**src/rtl/v5_filter_ctrl.sv**
```systemverilog
// ---------------------------------------------------------------------------
// v5_filter_ctrl
// Sequencer/configurator for the v5 trapezoidal filter.
//  - Latches k/l/M and the trigger threshold while idle and drives them to
//    the filter.
//  - On run_en it flushes the filter (filt_run low), waits out the
//    k+l+PIPE_LAT settling latency, then arms a signed threshold trigger.
//  - After a trigger it searches PEAK_WIN samples for the maximum, presents
//    amplitude + timestamp over a valid/ready handshake, then holds off
//    DEAD_TIME cycles before re-arming.
//  - Rising crossings seen while busy with a pulse are counted in missed_cnt.
// Ports:
//  clk, reset            clock, asynchronous active-high reset
//  run_en                1 = acquire, 0 = return to IDLE
//  cfg_valid/cfg_ready   config write handshake (ready only in IDLE)
//  cfg_k/l/m, cfg_thr    window lengths, M coefficient, signed threshold
//  filt_k/l/m, filt_run  registered settings and run control to the filter
//  filter_data           filter output sample (two's complement)
//  evt_valid/evt_ready   event handshake
//  evt_amp, evt_time     peak amplitude and timestamp of the peak sample
//  missed_cnt            saturating count of triggers lost while busy
// ---------------------------------------------------------------------------
module v5_filter_ctrl #(
  parameter int SIZE_FILTER_DATA = 16,
  parameter int CFG_W            = 8,
  parameter int PIPE_LAT         = 4,
  parameter int FLUSH_CYC        = 4,
  parameter int PEAK_WIN         = 16,
  parameter int DEAD_TIME        = 8,
  parameter int TS_W             = 32
) (
  input  logic                        clk,
  input  logic                        reset,
  input  logic                        run_en,
  input  logic                        cfg_valid,
  output logic                        cfg_ready,
  input  logic [CFG_W-1:0]            cfg_k,
  input  logic [CFG_W-1:0]            cfg_l,
  input  logic [CFG_W-1:0]            cfg_m,
  input  logic [SIZE_FILTER_DATA-1:0] cfg_thr,
  output logic [CFG_W-1:0]            filt_k,
  output logic [CFG_W-1:0]            filt_l,
  output logic [CFG_W-1:0]            filt_m,
  output logic                        filt_run,
  input  logic [SIZE_FILTER_DATA-1:0] filter_data,
  output logic                        evt_valid,
  input  logic                        evt_ready,
  output logic [SIZE_FILTER_DATA-1:0] evt_amp,
  output logic [TS_W-1:0]             evt_time,
  output logic [15:0]                 missed_cnt
);

  localparam int CNT_W = 16;
  localparam logic [SIZE_FILTER_DATA-1:0] THR_MAX = {1'b0, {(SIZE_FILTER_DATA-1){1'b1}}};

  typedef enum logic [2:0] {
    ST_IDLE   = 3'd0,
    ST_FLUSH  = 3'd1,
    ST_SETTLE = 3'd2,
    ST_ARMED  = 3'd3,
    ST_PEAK   = 3'd4,
    ST_REPORT = 3'd5,
    ST_DEAD   = 3'd6
  } state_t;

  // A window length of zero is meaningless to the filter; treat it as one.
  function automatic logic [CFG_W-1:0] clamp_len(input logic [CFG_W-1:0] v);
    return (v == {CFG_W{1'b0}}) ? CFG_W'(1) : v;
  endfunction

  // Signed strict greater-than on filter-width samples.
  function automatic logic sgt(input logic [SIZE_FILTER_DATA-1:0] a,
                               input logic [SIZE_FILTER_DATA-1:0] b);
    return $signed(a) > $signed(b);
  endfunction

  state_t                      state_q, state_d;
  logic [CNT_W-1:0]            cnt_q, cnt_d;
  logic [CFG_W-1:0]            k_q, k_d, l_q, l_d, m_q, m_d;
  logic [SIZE_FILTER_DATA-1:0] thr_q, thr_d;
  logic [SIZE_FILTER_DATA-1:0] prev_q, prev_d;
  logic [SIZE_FILTER_DATA-1:0] max_q, max_d;
  logic [TS_W-1:0]             ts_q, ts_d;
  logic [TS_W-1:0]             time_q, time_d;
  logic [15:0]                 missed_q, missed_d;
  logic                        cfg_ready_q, cfg_ready_d;
  logic                        filt_run_q, filt_run_d;
  logic                        evt_valid_q, evt_valid_d;

  logic                        cfg_fire_s;
  logic                        above_thr_s;
  logic                        crossing_s;
  logic                        busy_s;
  logic [CNT_W-1:0]            settle_len_s;

  // Next-state logic for the sequencer, configuration and event capture.
  always_comb begin
    state_d   = state_q;
    cnt_d     = cnt_q;
    k_d       = k_q;
    l_d       = l_q;
    m_d       = m_q;
    thr_d     = thr_q;
    max_d     = max_q;
    time_d    = time_q;
    missed_d  = missed_q;
    ts_d      = ts_q + TS_W'(1);
    prev_d    = filter_data;

    cfg_fire_s   = cfg_valid && (state_q == ST_IDLE);
    above_thr_s  = sgt(filter_data, thr_q);
    // A rising crossing needs the previous sample at or below threshold.
    crossing_s   = above_thr_s && !sgt(prev_q, thr_q);
    busy_s       = (state_q == ST_PEAK) || (state_q == ST_REPORT) || (state_q == ST_DEAD);
    settle_len_s = CNT_W'(k_q) + CNT_W'(l_q) + CNT_W'(PIPE_LAT);

    if (cfg_fire_s) begin
      k_d   = clamp_len(cfg_k);
      l_d   = clamp_len(cfg_l);
      m_d   = cfg_m;
      thr_d = cfg_thr;
    end else begin
      k_d   = k_q;
      l_d   = l_q;
    end

    if (crossing_s && busy_s && (missed_q != 16'hFFFF)) begin
      missed_d = missed_q + 16'd1;
    end else begin
      missed_d = missed_q;
    end

    if (!run_en) begin
      state_d = ST_IDLE;
      cnt_d   = CNT_W'(0);
    end else begin
      case (state_q)
        ST_IDLE: begin
          state_d = ST_FLUSH;
          cnt_d   = CNT_W'(0);
        end
        ST_FLUSH: begin
          if (cnt_q == CNT_W'(FLUSH_CYC - 1)) begin
            state_d = ST_SETTLE;
            cnt_d   = CNT_W'(0);
          end else begin
            cnt_d   = cnt_q + CNT_W'(1);
          end
        end
        ST_SETTLE: begin
          // Settling uses the registered (already clamped) window lengths.
          if (cnt_q == settle_len_s - CNT_W'(1)) begin
            state_d = ST_ARMED;
            cnt_d   = CNT_W'(0);
          end else begin
            cnt_d   = cnt_q + CNT_W'(1);
          end
        end
        ST_ARMED: begin
          if (above_thr_s) begin
            max_d   = filter_data;
            time_d  = ts_q;
            // The trigger sample is the first of the PEAK_WIN window.
            cnt_d   = CNT_W'(1);
            state_d = (PEAK_WIN <= 1) ? ST_REPORT : ST_PEAK;
          end else begin
            state_d = ST_ARMED;
          end
        end
        ST_PEAK: begin
          // Strictly greater only: ties keep the earlier sample.
          if (sgt(filter_data, max_q)) begin
            max_d  = filter_data;
            time_d = ts_q;
          end else begin
            max_d  = max_q;
          end
          if (cnt_q == CNT_W'(PEAK_WIN - 1)) begin
            state_d = ST_REPORT;
            cnt_d   = CNT_W'(0);
          end else begin
            cnt_d   = cnt_q + CNT_W'(1);
          end
        end
        ST_REPORT: begin
          if (evt_ready) begin
            state_d = (DEAD_TIME == 0) ? ST_ARMED : ST_DEAD;
            cnt_d   = CNT_W'(0);
          end else begin
            state_d = ST_REPORT;
          end
        end
        ST_DEAD: begin
          if (cnt_q == CNT_W'(DEAD_TIME - 1)) begin
            state_d = ST_ARMED;
            cnt_d   = CNT_W'(0);
          end else begin
            cnt_d   = cnt_q + CNT_W'(1);
          end
        end
        default: begin
          state_d = ST_IDLE;
          cnt_d   = CNT_W'(0);
        end
      endcase
    end

    // Outputs are registered from the next state so they align with it.
    cfg_ready_d = (state_d == ST_IDLE);
    filt_run_d  = (state_d != ST_IDLE) && (state_d != ST_FLUSH);
    evt_valid_d = (state_d == ST_REPORT);
  end

  // State, configuration and output registers with asynchronous reset.
  always_ff @(posedge clk or posedge reset) begin
    if (reset) begin
      state_q     <= ST_IDLE;
      cnt_q       <= CNT_W'(0);
      k_q         <= CFG_W'(1);
      l_q         <= CFG_W'(1);
      m_q         <= CFG_W'(0);
      thr_q       <= THR_MAX;
      prev_q      <= {SIZE_FILTER_DATA{1'b0}};
      max_q       <= {SIZE_FILTER_DATA{1'b0}};
      time_q      <= {TS_W{1'b0}};
      ts_q        <= {TS_W{1'b0}};
      missed_q    <= 16'd0;
      cfg_ready_q <= 1'b1;
      filt_run_q  <= 1'b0;
      evt_valid_q <= 1'b0;
    end else begin
      state_q     <= state_d;
      cnt_q       <= cnt_d;
      k_q         <= k_d;
      l_q         <= l_d;
      m_q         <= m_d;
      thr_q       <= thr_d;
      prev_q      <= prev_d;
      max_q       <= max_d;
      time_q      <= time_d;
      ts_q        <= ts_d;
      missed_q    <= missed_d;
      cfg_ready_q <= cfg_ready_d;
      filt_run_q  <= filt_run_d;
      evt_valid_q <= evt_valid_d;
    end
  end

  assign cfg_ready  = cfg_ready_q;
  assign filt_k     = k_q;
  assign filt_l     = l_q;
  assign filt_m     = m_q;
  assign filt_run   = filt_run_q;
  assign evt_valid  = evt_valid_q;
  assign evt_amp    = max_q;
  assign evt_time   = time_q;
  assign missed_cnt = missed_q;

endmodule
```
**config.mk**
```make
export PLATFORM = ihp-sg13g2
export DESIGN_NAME = v5_filter_ctrl
export DESIGN_NICKNAME = d
export VERILOG_FILES = /design/src/rtl/v5_filter_ctrl.sv
export SDC_FILE = /design/constraint.sdc
export NUM_CORES = 1
export LEC_CHECK = 0
export ABC_AREA = 1
export BUFFER_PORTS_ARGS = -buffer_cell sg13g2_buf_2
export CORE_UTILIZATION = 50
export CTS_BUF_LIST = sg13g2_buf_2 sg13g2_buf_4 sg13g2_buf_8
export DETAILED_ROUTE_END_ITERATION = 8
export PLACE_DENSITY = 0.73
export SYNTH_ARGS = -nofsm -noshare
export SYNTH_HDL_FRONTEND = slang
export SYNTH_SLANG_ARGS = --single-unit
export TNS_END_PERCENT = 50
```
**constraint.sdc**
```tcl
create_clock -name clk -period 11.52 [get_ports clk]
set_input_delay 2.304 -clock clk [delete_from_list [all_inputs] [get_ports clk]]
set_output_delay 2.304 -clock clk [all_outputs]
set_load 0.005 [all_outputs]
```
---- Yosys cells after proc, flatten, opt, wreduce, memory -nomap -nowiden ----
Cells that the tools add are included.
storage, ports and cells
  register bits ........................... 174
  output and inout bits ................... 91
  word-level logic and storage cells ...... 80
cells by class
  add/subtract/negate cells ............... 6
  $lt $le $gt $ge ......................... 3
  equal/unequal tests ..................... 17
  multiplexer cells ....................... 24
  reductions and logical operators ........ 16
operators by type and width
  kind                   number
  $mux 16                9
  $pmux 16 s6            1
  $mux 32                2
  $pmux 32 s2            1
  $gt 16x16->1           3
  $add 16x1->16 const B  2
  $add 32x1->32 const B  1
  $pmux 16 s2            1
  $pmux 3 s7             1
  $mux 3                 6
  $eq 16x16->1           1
  $eq 16x2->1 const B    1
  $eq 16x3->1 const B    1
  $eq 16x4->1 const B    1
  $logic_not 8->1        2
  $mux 8                 2
  $ne 16x16->1 const B   1
  $eq 3x3->1 const B     4
  $sub 10x1->11 const B  1
  $add 9x3->10 const B   1
  $add 8x8->9            1
  $eq 3x2->1 const B     2
  $logic_not 3->1        2
  $ne 3x3->1 const B     2
  12 further kinds       17

---- Logic depth before layout (Yosys ltp) ----
Gate-level depths: netlist of the first run.
  depth in word-level cells ............... 9
  gate-level depth with buffers ........... 27
  gate-level depth less buffers ........... 26

---- Worst setup path after synthesis of the first run ----
OpenSTA, ideal clock, no wires.
  path kind ............................... input to register
  start ................................... input port filter_data[1]
  end ..................................... register max_q[0], in the netlist evt_amp[0]
  data arrival time ....................... 3.667 ns
  data required time ...................... 11.390 ns
  setup slack ............................. 7.723 ns
  cell stages on the path ................. 18
  buffers on the path ..................... 3
  path through ............................ nand2_1 inv_1 nor3_1 o21ai_1 nand2b_1 a21oi_1 o21ai_1 nand3b_1 a21o_1 nand3b_1 nand2_1 nand2_1 and2_1 o21ai_1 buf_1 buf_1 buf_1 o21ai_1
on the way
  word-level cells in the longest chain between the ends .. 3
  elaborated cells on any way between the ends .. 5
  classes of those cells .................. 2 x order compare; 2 x eq/ne; 1 x reduce/logical
RTL lines
  what                                                       RTL line  text
  start, declared                                            45        input logic [SIZE_FILTER_DATA-1:0] filter_data,
  $gt 16x16->1                                               74        return $signed(a) > $signed(b);
  $ne 2x1->1 (no line) / $ne 2x2->1 (equally long branches)  --
  $reduce_and 4->1 (no line) *                               --
  end signal, assigned                                       224       max_q <= {SIZE_FILTER_DATA{1'b0}};
  end signal, assigned                                       239       max_q <= max_d;
  end, declared                                              82        logic [SIZE_FILTER_DATA-1:0] max_q, max_d;
Every way passes the cells marked *; elsewhere a longest branch is shown, timed or not.
A chain may end at the register's enable or synchronous reset.

---- Worst setup path in the final report of the first run ----
  start ................................... input port filter_data[1]
  end ..................................... register time_q[26], in the netlist evt_time[26]
on the way
  word-level cells in the longest chain between the ends .. 3
  elaborated cells on any way between the ends .. 5
  classes of those cells .................. 2 x order compare; 2 x eq/ne; 1 x reduce/logical
RTL lines
  what                                                       RTL line  text
  $gt 16x16->1                                               74
  $ne 2x1->1 (no line) / $ne 2x2->1 (equally long branches)  --
  $reduce_and 4->1 (no line) *                               --
  end signal, assigned                                       225       time_q <= {TS_W{1'b0}};
  end signal, assigned                                       240       time_q <= time_d;
  end, declared                                              84        logic [TS_W-1:0] time_q, time_d;
Marked as above.

==> results of run 1 <==
per-stage QoR:
step | instance area (um^2) | hold WS [ns] | total power [mW]
floorplan | 15700 | 0.260 | 1.00
global placement | 17300 | 0.270 | 1.05
detailed placement | 17300 | 0.273 | 1.06
CTS | 18600 | 0.281 | 1.55
global route | 18600 | 0.292 | 1.60
finish | 18600 | 0.277 | 1.55
final cells by class:
type,count,area [um^2]
inverters,170,925
multi-input cells,662,6090
repair buffers,208,1780
clock buffers,49,1160
flip-flops and latches,174,8520
fillers,1612,12200
clock inverters,14,76.2
cells in the mapped netlist, types with 3 or more instances:
library cell  number  area share (%)
nand4_1           17             1.2
nand3b_1           8            0.65
inv_1            170             5.9
a221oi_1           3            0.28
dfrbpq_1         174              54
mux2_1            14             1.6
xor2_1            10            0.92
nand3_1           30             1.7
buf_1             25             1.2
nand2b_1          16            0.92
nor2_1            90             4.1
a22oi_1           11            0.76
and2_1             8            0.46
nand2_1          202             9.3
a21oi_1           26             1.5
nor3_1            18             1.0
nor3_2             4            0.41
nor4_1            10            0.69
o21ai_1          126             7.3
nor2b_1           12            0.69
a21o_1             3            0.24
xnor2_1           48             4.4
power by group through the flow:
stage                     clock network (mW)  registers (mW)  logic [mW]
after floorplan                            0           0.895       0.105
after global placement                     0           0.894       0.160
after detailed placement                   0           0.894       0.164
after CTS                              0.500           0.888       0.165
after global routing                   0.527           0.892       0.184
final                                  0.496           0.888       0.165
final timing paths:
path / start / end / slack, ns / cells after the start
worst min register to register: ts_q[8]$_DFF_PP0_ / ts_q[8]$_DFF_PP0_ / 0.28 / 1
max in group asynchronous: reset / filt_m[0]$_DFFE_PP0P_ / 8.06 / 7
worst min-delay path: ts_q[8]$_DFF_PP0_ / ts_q[8]$_DFF_PP0_ / 0.28 / 1
worst max-delay path: filter_data[1] / evt_time[26]$_DFFE_PP0P_ / 7.16 / 22
worst max register to register: ts_q[1]$_DFF_PP0_ / ts_q[29]$_DFF_PP0_ / 8.64 / 14
min in group asynchronous: reset / missed_cnt[0]$_DFFE_PP0P_ / 2.27 / 2
critical path, cell delays in order:
cell      delay [ns]
buf_2           0.07
nand2_1         0.05
inv_1           0.04
nor3_1          0.05
o21ai_1         0.10
nand2b_1        0.07
a21oi_1         0.08
o21ai_1         0.08
nand3b_1        0.05
a21o_1          0.11
nand3b_1        0.08
nand2_1         0.07
nand2_1         0.11
and2_1          0.12
o21ai_1         0.16
buf_1           0.23
buf_1           0.17
buf_1           0.14
buf_1           0.14
buf_1           0.16
nand2_1         0.08
o21ai_1         0.05
registers in the layout, indices dropped and copies added (netlist names):
register and cells:
evt_time 32, ts_q 32, cnt_q 16, evt_amp 16, missed_cnt 16, prev_q 16, thr_q 16, filt_k 8
filt_l 8, filt_m 8, state_q 3, cfg_ready 1, evt_valid 1, filt_run 1
metal layers:
layer / up-vias / wire [um] / part of all wire [%] / global-route usage, %
Metal4: 2 / 589 / 2.0 / 0.0587
Metal1: 3901 / - / - / -
Metal3: 107 / 12700 / 43 / 13.8
Metal2: 3180 / 16400 / 55 / 22.4
Metal5: - / 7 / 0.024 / 0
cell families after synthesis:
kind of cell / Yosys count / share of synthesized area, %
flops: 174 / 54.1
mux: 14 / 1.61
simple gates: 421 / 21.7
compound gates: 169 / 10.0
buf+inv: 197 / 7.21
xor+xnor: 58 / 5.35
==> out/qor.csv, run 1 <==
stage;metric;value;unit
pwr;Sw Ratio;19.1;%
synthesis;Yosys reg bits;174;
clock_tree;Hold Buf Count CTS;0;
global_route;number of global-route vias before repair;7461;
floorplanning;number of tapcells;0;
floorplanning;Die Wd;212;um
critical_path;crit path max fanout;7;
routing;number of detailed-route iterations in the first pass;4;
placement;worst slack, placed;6.93;ns
synthesis;Yosys warnings;1;
global_route;All-Layer GR Usage;8.86;%
clock_tree;Root Driver;buf_8;
clock_tree;H-tree Lvls;5;
routing;Routed WL;29.7;mm
routing;routed vias;7190;
timing;Pins Over Slew Limit;0;
cells_and_area;commonest non-fill, non-tap cell in the layout;nand2_1;
cells_and_area;Final Core Density;60.2;%
run;max cap viols;0;
timing;Worst-Margin Slew;0.376;ns
placement;IO Port Bufs;151;
timing;Max-slew headroom;85.0;%
routing;wire length per cell;23.2;um
timing;Hold Vio Cnt, Final;0;
clock_tree;# resized after CTS;0;
pwr;Int Pwr;1.25;mW
critical_path;CP Class;in -> reg;
pwr;Pwr Density;83.4;mW/mm^2
cells_and_area;share of layout cells above drive strength 1;16.3;%
critical_path;crit start category;primary input;
floorplanning;row count;46;
timing;worst clock skew;0.00626;ns
cells_and_area;fin cells;1277;
critical_path;CP arrival;4.54;ns
cells_and_area;most frequent cells in the layout;202 x nand2_1, 184 x inv_1, 174 x dfrbpq_1, 151 x buf_2, 126 x o21ai_1;
pwr;maximum VDD drop;1350;uV
critical_path;Setup crit end kind;flip-flop;
routing;post-DR vias/cell;5.63;
clock_tree;later-pin clock latency in the skew report;0.31;ns
global_route;initial antenna violation count;0;
synthesis;Mapped Cells;1033;
clock_tree;Num Clock Sinks;174;
placement;Inst Count DP;1214;
synthesis;predominant post-synthesis flop cell;dfrbpq_1;
timing;Setup TNS;0;ns
global_route;pin count of the biggest net entering global routing;17;
timing;Setup WS post-layout;7.16;ns
pwr;Seq pwr share;57.3;%
clock_tree;cts bufs inserted;49;
timing;max-fanout violation count;1;
pwr;Leak;873;nW
timing;fmax;229;MHz
synthesis;Post-Synthesis Mean Instance Area;15.2;um^2
cells_and_area;nets@finish;1326;
timing;Final period util;37.9;%
clock_tree;# Post-CTS Setup Buffers;0;
cells_and_area;synthesis-to-layout area growth;17.8;%
synthesis;Post-Syn Nets;1094;
synthesis;sequential-to-total area share from yosys stat;54.1;%
global_route;Congestion Overflow GR;0;
cells_and_area;Antenna diodes;0;
synthesis;Synth cell types;26;
timing;endpoints failing setup;0;
pwr;logic gate share of total power;10.6;%
pwr;sw power;295;uW
timing;RSZ-0062 raised after global routing;false;
floorplanning;Chip Height;212;um
floorplanning;Starting Density;51.1;%
synthesis;Post-Syn Area;0.0157;mm^2
pwr;Clock Power Share;32.0;%
timing;Period minus WS final;4.36;ns
placement;detailed placement HPWL;23.5;mm
floorplanning;core footprint;0.0308;mm^2
clock_tree;CTS max path bufs;3;
routing;DRT iter0 DRCs;285;
run_status;failing checks;max-fanout violations;
clock_tree;CTS tree;built;
routing;DRC Markers;0;
global_route;first-pass GRT wire length;47.1;mm
critical_path;CP required;11.70;ns
routing;post-detailed-route count of antenna-violating nets;0;
placement;routability-driven placement congestion ratio;0.522;
floorplanning;Total Die Area;0.0451;mm^2
floorplanning;I/O pins;152;
clock_tree;Worst-path clk slew;0.03;ns
run_status;status;finished, violations left;
worst_hold_path;worst hold path type;reg -> reg;
No activity file was read; power rests on OpenSTA's default activity.
==> run 2: changes to the inputs <==
Settings changed: ABC_AREA 1 to 0, PLACE_DENSITY 0.73 to 0.76.
Clock period 11.52 ns to 3.8 ns, I/O delays scaled along.
==> out/qor.csv, run 2 <==
stage;metric;value;unit
synthesis;predominant post-synthesis flop cell;dfrbpq_1;
floorplanning;Chip Height;218;um
floorplanning;I/O pins;152;
timing;endpoints failing setup;0;
placement;IO Port Bufs;151;
clock_tree;later-pin clock latency in the skew report;0.31;ns
routing;wire length per cell;26.6;um
global_route;Congestion Overflow GR;0;
critical_path;crit path max fanout;8;
placement;routability-driven placement congestion ratio;0.563;
cells_and_area;Multi-input gate area;0.00732;mm^2
global_route;All-Layer GR Usage;8.41;%
timing;worst clock skew;0.00904;ns
synthesis;top-count cell post-synth;dfrbpq_1;
critical_path;Reg-to-Reg End;evt_time[9]$_DFFE_PP0P_;
routing;routed vias;6988;
cells_and_area;Final Core Density;57.7;%
global_route;Metal2 Use GR;19.1;%
cells_and_area;commonest non-fill, non-tap cell in the layout;dfrbpq_1;
timing;Period minus WS final;2.77;ns
timing;Setup TNS;0;ns
floorplanning;core footprint;0.0331;mm^2
critical_path;R2R depth;11;
worst_hold_path;worst hold path type;reg -> reg;
floorplanning;Die Wd;218;um
timing;fmax;361;MHz
routing;post-detailed-route count of antenna-violating nets;0;
floorplanning;Starting Density;50.7;%
global_route;Most Crowded Layer GR;Metal2;
synthesis;sequential-to-total area share from yosys stat;50.8;%
placement;detailed placement HPWL;23.5;mm
critical_path;worst setup path start;filter_data[14];
critical_path;Setup crit end kind;flip-flop;
clock_tree;CTS max path bufs;3;
global_route;initial antenna violation count;0;
cells_and_area;nets@finish;1186;
clock_tree;# Post-CTS Setup Buffers;0;
pwr;maximum VDD drop;2550;uV
synthesis;Mapped Cells;941;
cells_and_area;share of layout cells above drive strength 1;18.7;%
timing;hold slack final;0.284;ns
routing;DRT iter0 DRCs;334;
synthesis;Yosys top cell by area;dfrbpq_1;
critical_path;critical path, cell by cell;buf_2 > xnor2_1 > nor4_1 > nand4_1 > nor3_1 > o21ai_1 > o21ai_1 > a221oi_1 > o21ai_1 > buf_1 > buf_1 > mux2_1;
routing;DRC Markers;0;
cells_and_area;fillers;1724;
global_route;pin count of the biggest net entering global routing;17;
cells_and_area;Reg area;0.00852;mm^2
clock_tree;Worst-path clk slew;0.03;ns
synthesis;Yosys reg bits;174;
pwr;Pwr Density;246;mW/mm^2
timing;Max-slew headroom;76.5;%
cells_and_area;most frequent cells in the layout;174 x dfrbpq_1, 152 x buf_2, 77 x mux2_1, 71 x o21ai_1, 69 x nand2_1;
synthesis;top cell type's share of synthesized area;50.8;%
run_status;status;finished, violations left;
critical_path;crit start category;primary input;
timing;max-fanout violation count;1;
pwr;Leak;997;nW
timing;Final period util;72.9;%
critical_path;CP required;3.99;ns
clock_tree;Root Driver;buf_8;
global_route;grt Metal4 use;0;%
critical_path;R2R Path Start;thr_q[14]$_DFFE_PP1P_;
run_status;failing checks;max-fanout violations;
routing;post-DR vias/cell;6.15;
critical_path;FF-to-FF setup slack;1.30;ns
timing;Worst-Margin Slew;0.588;ns
global_route;number of global-route vias before repair;7302;
cells_and_area;synthesis-to-layout area growth;13.9;%
critical_path;Worst path top cell family by delay;simple AND/OR/NAND/NOR gates;
routing;number of detailed-route iterations in the first pass;4;
clock_tree;H-tree Lvls;5;
synthesis;most frequent cells after synthesis;174 x dfrbpq_1, 77 x mux2_1, 71 x o21ai_1, 69 x nand2_1, 68 x xnor2_1;
synthesis;Post-Syn Area;0.0168;mm^2
floorplanning;row count;48;
synthesis;Post-Synthesis Mean Instance Area;17.8;um^2
critical_path;Critical Path Stages;12;
clock_tree;Hold Buf Count CTS;0;
cells_and_area;Antenna diodes;0;
clock_tree;Num Clock Sinks;174;
critical_path;worst setup path end;evt_time[9]$_DFFE_PP0P_;
synthesis;synth top area cells;dfrbpq_1 51%, mux2_1 8.3%, xnor2_1 5.9%, o21ai_1 3.8%, nand2_1 3.0%;
synthesis;Post-Syn Nets;1002;
run;max cap viols;0;
timing;Setup WS post-layout;1.03;ns
cells_and_area;Final Cell Area;0.0191;mm^2
global_route;grt Metal3 use;14.9;%
synthesis;Synth cell types;36;
placement;placed cell areas;0.0179;mm^2
critical_path;Critical-path top delay cell;nor4_1;
timing;Pins Over Slew Limit;0;
clock_tree;# resized after CTS;0;
timing;RSZ-0062 raised after global routing;false;
routing;Routed WL;30.3;mm
floorplanning;number of tapcells;0;
clock_tree;cts bufs inserted;49;
floorplanning;Total Die Area;0.0476;mm^2
critical_path;CP arrival;2.96;ns
clock_tree;CTS tree;built;
synthesis;Yosys warnings;1;
placement;worst slack, placed;0.737;ns
timing;Hold Vio Cnt, Final;0;
critical_path;max incr delay on CP;0.29;ns
critical_path;CP Class;in -> reg;
critical_path;number of buffer and inverter stages on the critical path;3;
global_route;first-pass GRT wire length;47.2;mm
critical_path;most frequent CP cell;o21ai_1;
-- run 2: cell types whose count changed after synthesis, moves of 14 or more --
cell,previous run,this run
nand2_1,202,69
xor2_1,10,28
mux2_1,14,77
a221oi_1,3,17
and2_1,8,25
or2_1,0,14
buf_2,0,17
o21ai_1,126,71
a21o_1,3,19
xnor2_1,48,68
inv_1,170,42
buf_1,25,49
nor2_1,90,52
-- run 2: layout make-up --
| type | count | area share [%] |
|---|---|---|
| inverters | 42 | 1.21 |
| repair buffers | 208 | 9.35 |
| flip-flops and latches | 174 | 44.6 |
| clock inverters | 14 | 0.399 |
| multi-input cells | 650 | 38.3 |
| clock buffers | 49 | 6.05 |
-- run 2: through the flow --
step | total power, mW | std cells
5_1_grt | 4.85 | 1137
6_report | 4.69 | 1137
4_1_cts | 4.71 | 1137
3_3_place_gp | 3.19 | 1074
3_5_place_dp | 3.20 | 1074
2_1_floorplan | 3.06 | 941
-- run 2: cell families (layout without fill, tap and decap cells) --
logic type / after synthesis / in the layout / synth area share (%)
flops: 174 / 174 / 50.8
xor+xnor: 96 / 96 / 8.31
compound gates: 158 / 158 / 9.68
simple gates: 319 / 319 / 17.3
mux: 77 / 77 / 8.33
buf+inv: 117 / 313 / 5.51
-- run 2: where the power goes --
part	total (mW)	switching [mW]	internal [mW]
Combinational	0.513	0.264	0.249
Clock	1.50	0.548	0.955
Sequential	2.67	0.0860	2.59
Total	4.69	0.899	3.79
-- run 2: worst min path at each step --
stage | startpoint | endpoint | slack, ns | depth (start not counted)
floorplan | ts_q[31]$_DFF_PP0_ | ts_q[31]$_DFF_PP0_ | 0.26 | 1
global placement | ts_q[31]$_DFF_PP0_ | ts_q[31]$_DFF_PP0_ | 0.27 | 1
detailed placement | ts_q[31]$_DFF_PP0_ | ts_q[31]$_DFF_PP0_ | 0.28 | 1
CTS | ts_q[31]$_DFF_PP0_ | ts_q[31]$_DFF_PP0_ | 0.29 | 1
global route | missed_cnt[14]$_DFFE_PP0P_ | missed_cnt[14]$_DFFE_PP0P_ | 0.29 | 1
finish | ts_q[31]$_DFF_PP0_ | ts_q[31]$_DFF_PP0_ | 0.28 | 1
-- run 2: per-layer routing --
layer / share of wire, % / wire (um)
Metal2: 50 / 15000
Metal3: 49 / 14700
Metal4: 1.7 / 504
Metal5: 0 / 0
==> run 3: changes to the inputs <==
Settings changed: ABC_AREA 0 to 1.
Clock period 3.8 ns to 2.3 ns, I/O delays scaled along.
==> out/qor.csv, run 3 (synthesized netlist as in run 1, its figures left out) <==
stage;metric;value;unit
timing;fmax;457;MHz
critical_path;FF-to-FF setup slack;0.11;ns
critical_path;Worst path top cell family by delay;simple AND/OR/NAND/NOR gates;
critical_path;crit path max fanout;7;
global_route;initial antenna violation count;0;
pwr;Sw Ratio;19.2;%
critical_path;crit start category;flip-flop;
clock_tree;CTS tree;built;
pwr;Int Pwr;6.28;mW
cells_and_area;nets@finish;1352;
critical_path;R2R depth;16;
floorplanning;Die Wd;212;um
routing;routed vias;7406;
placement;IO Port Bufs;151;
clock_tree;Worst-path clk slew;0.03;ns
run;max cap viols;0;
critical_path;CP arrival;2.37;ns
critical_path;CP required;2.49;ns
clock_tree;CTS max path bufs;3;
cells_and_area;commonest non-fill, non-tap cell in the layout;nand2_1;
routing;post-DR vias/cell;5.68;
critical_path;R2R Path Start;ts_q[1]$_DFF_PP0_;
timing;Max-slew headroom;88.4;%
pwr;Clock Power Share;31.8;%
cells_and_area;most frequent cells in the layout;194 x nand2_1, 183 x inv_1, 171 x dfrbpq_1, 154 x buf_2, 126 x o21ai_1;
critical_path;Setup crit end kind;flip-flop;
pwr;logic gate share of total power;10.9;%
timing;Final period util;95.2;%
critical_path;max incr delay on CP;0.23;ns
clock_tree;H-tree Lvls;5;
timing;endpoints failing setup;0;
global_route;Congestion Overflow GR;0;
global_route;pin count of the biggest net entering global routing;17;
run_status;failing checks;max-fanout violations;
critical_path;number of buffer and inverter stages on the critical path;1;
timing;Pins Over Slew Limit;0;
pwr;sw power;1.49;mW
critical_path;Critical Path Stages;16;
global_route;number of global-route vias before repair;7364;
routing;wire length per cell;23.5;um
global_route;first-pass GRT wire length;47.2;mm
timing;Period minus WS final;2.19;ns
floorplanning;number of tapcells;0;
critical_path;worst setup path start;ts_q[1]$_DFF_PP0_;
routing;DRC Markers;0;
pwr;Leak;858;nW
timing;Setup TNS;0;ns
routing;post-detailed-route count of antenna-violating nets;0;
placement;detailed placement HPWL;24.0;mm
clock_tree;cts bufs inserted;49;
critical_path;Reg-to-Reg End;ts_q[30]$_DFF_PP0_;
floorplanning;Total Die Area;0.0451;mm^2
placement;routability-driven placement congestion ratio;0.522;
timing;Worst-Margin Slew;0.290;ns
timing;Setup WS post-layout;0.111;ns
pwr;maximum VDD drop;11400;uV
floorplanning;core footprint;0.0308;mm^2
critical_path;worst setup path end;ts_q[30]$_DFF_PP0_;
worst_hold_path;worst hold path type;in -> reg;
critical_path;critical path, cell by cell;nand2_2 > nor2_2 > nand2_2 > nor2_2 > nand4_1 > nor3_2 > nand4_1 > nor3_2 > nand4_1 > buf_2 > nor3_2 > nand4_1 > nor3_2 > nand3_1 > nand2_1 > nand2_1;
cells_and_area;share of layout cells above drive strength 1;17.9;%
routing;Routed WL;30.6;mm
global_route;All-Layer GR Usage;8.96;%
critical_path;CP Class;reg -> reg;
cells_and_area;Antenna diodes;0;
routing;DRT iter0 DRCs;404;
timing;max-fanout violation count;1;
cells_and_area;synthesis-to-layout area growth;19.7;%
floorplanning;I/O pins;152;
clock_tree;Num Clock Sinks;174;
clock_tree;Root Driver;buf_8;
routing;number of detailed-route iterations in the first pass;5;
placement;worst slack, placed;0.00783;ns
pwr;Seq pwr share;57.2;%
floorplanning;row count;46;
floorplanning;Chip Height;212;um
timing;RSZ-0062 raised after global routing;true;
timing;Hold Vio Cnt, Final;0;
critical_path;Critical-path top delay cell;nor3_2;
floorplanning;Starting Density;51.1;%
timing;worst clock skew;0.0125;ns
run_status;status;finished, violations left;
clock_tree;Hold Buf Count CTS;0;
pwr;Pwr Density;412;mW/mm^2
clock_tree;later-pin clock latency in the skew report;0.31;ns
## run 3: area by class of cell
type,count,area [um^2]
Multi-Input combinational cell,662,6140
Fill cell,1590,11900
Clock inverter,14,76.2
Inverter,170,927
Timing Repair Buffer,234,2020
Sequential cell,174,8530
Clock buffer,49,1160
## run 3: per-stage QoR
stage	instances	cell area, um^2	hold slack (ns)	power (mW)	utilization (%)
global placement	1233	17500	0.271	5.29	56.8
detailed placement	1233	17500	0.279	5.32	56.8
CTS	1296	18700	0.236	7.79	60.8
global route	1303	18900	0.227	8.05	61.2
finish	1303	18900	0.259	7.77	61.2
floorplan	1033	15700	0.260	4.98	-
## run 3: layer usage
| layer | track usage, % | routed length [um] | part of all wire (%) | up-vias |
|---|---|---|---|---|
| Metal5 | 0 | 0 | 0 | - |
| Metal3 | 13.6 | 12700 | 41 | 140 |
| Metal2 | 23.1 | 17000 | 55 | 3303 |
| Metal4 | 0.186 | 970 | 3.2 | 0 |
| Metal1 | - | - | - | 3963 |
## run 3: worst register-to-register path: cells and delay by family (launching register included)
kind | cells | stage delay, ns
flops | 1 | 0.20
simple gates | 15 | 1.75
buf+inv | 1 | 0.12
## run 3: timing repair
item	in CTS	in global routing
resized for setup	1	22
setup buffers	0	7
setup endpoints to repair	1	27
pin swaps	0	11
## run 3: power groups by stage
stage	combinational, mW	clock, mW	sequential [mW]
after floorplan	0.527	0	4.46
after global placement	0.813	0	4.48
after detailed placement	0.838	0	4.48
after CTS	0.847	2.49	4.45
after global routing	0.955	2.63	4.47
final	0.849	2.47	4.45
## run 3: how the worst min path moves through the flow
stage	start	end	depth (start not counted)
3_5_place_dp	ts_q[4]$_DFF_PP0_	ts_q[4]$_DFF_PP0_	1
6_report	filter_data[13]	prev_q[13]$_DFF_PP0_	1
5_1_grt	filter_data[4]	prev_q[4]$_DFF_PP0_	1
3_3_place_gp	ts_q[8]$_DFF_PP0_	ts_q[8]$_DFF_PP0_	1
4_1_cts	filter_data[4]	prev_q[4]$_DFF_PP0_	1
2_1_floorplan	ts_q[26]$_DFF_PP0_	ts_q[26]$_DFF_PP0_	1
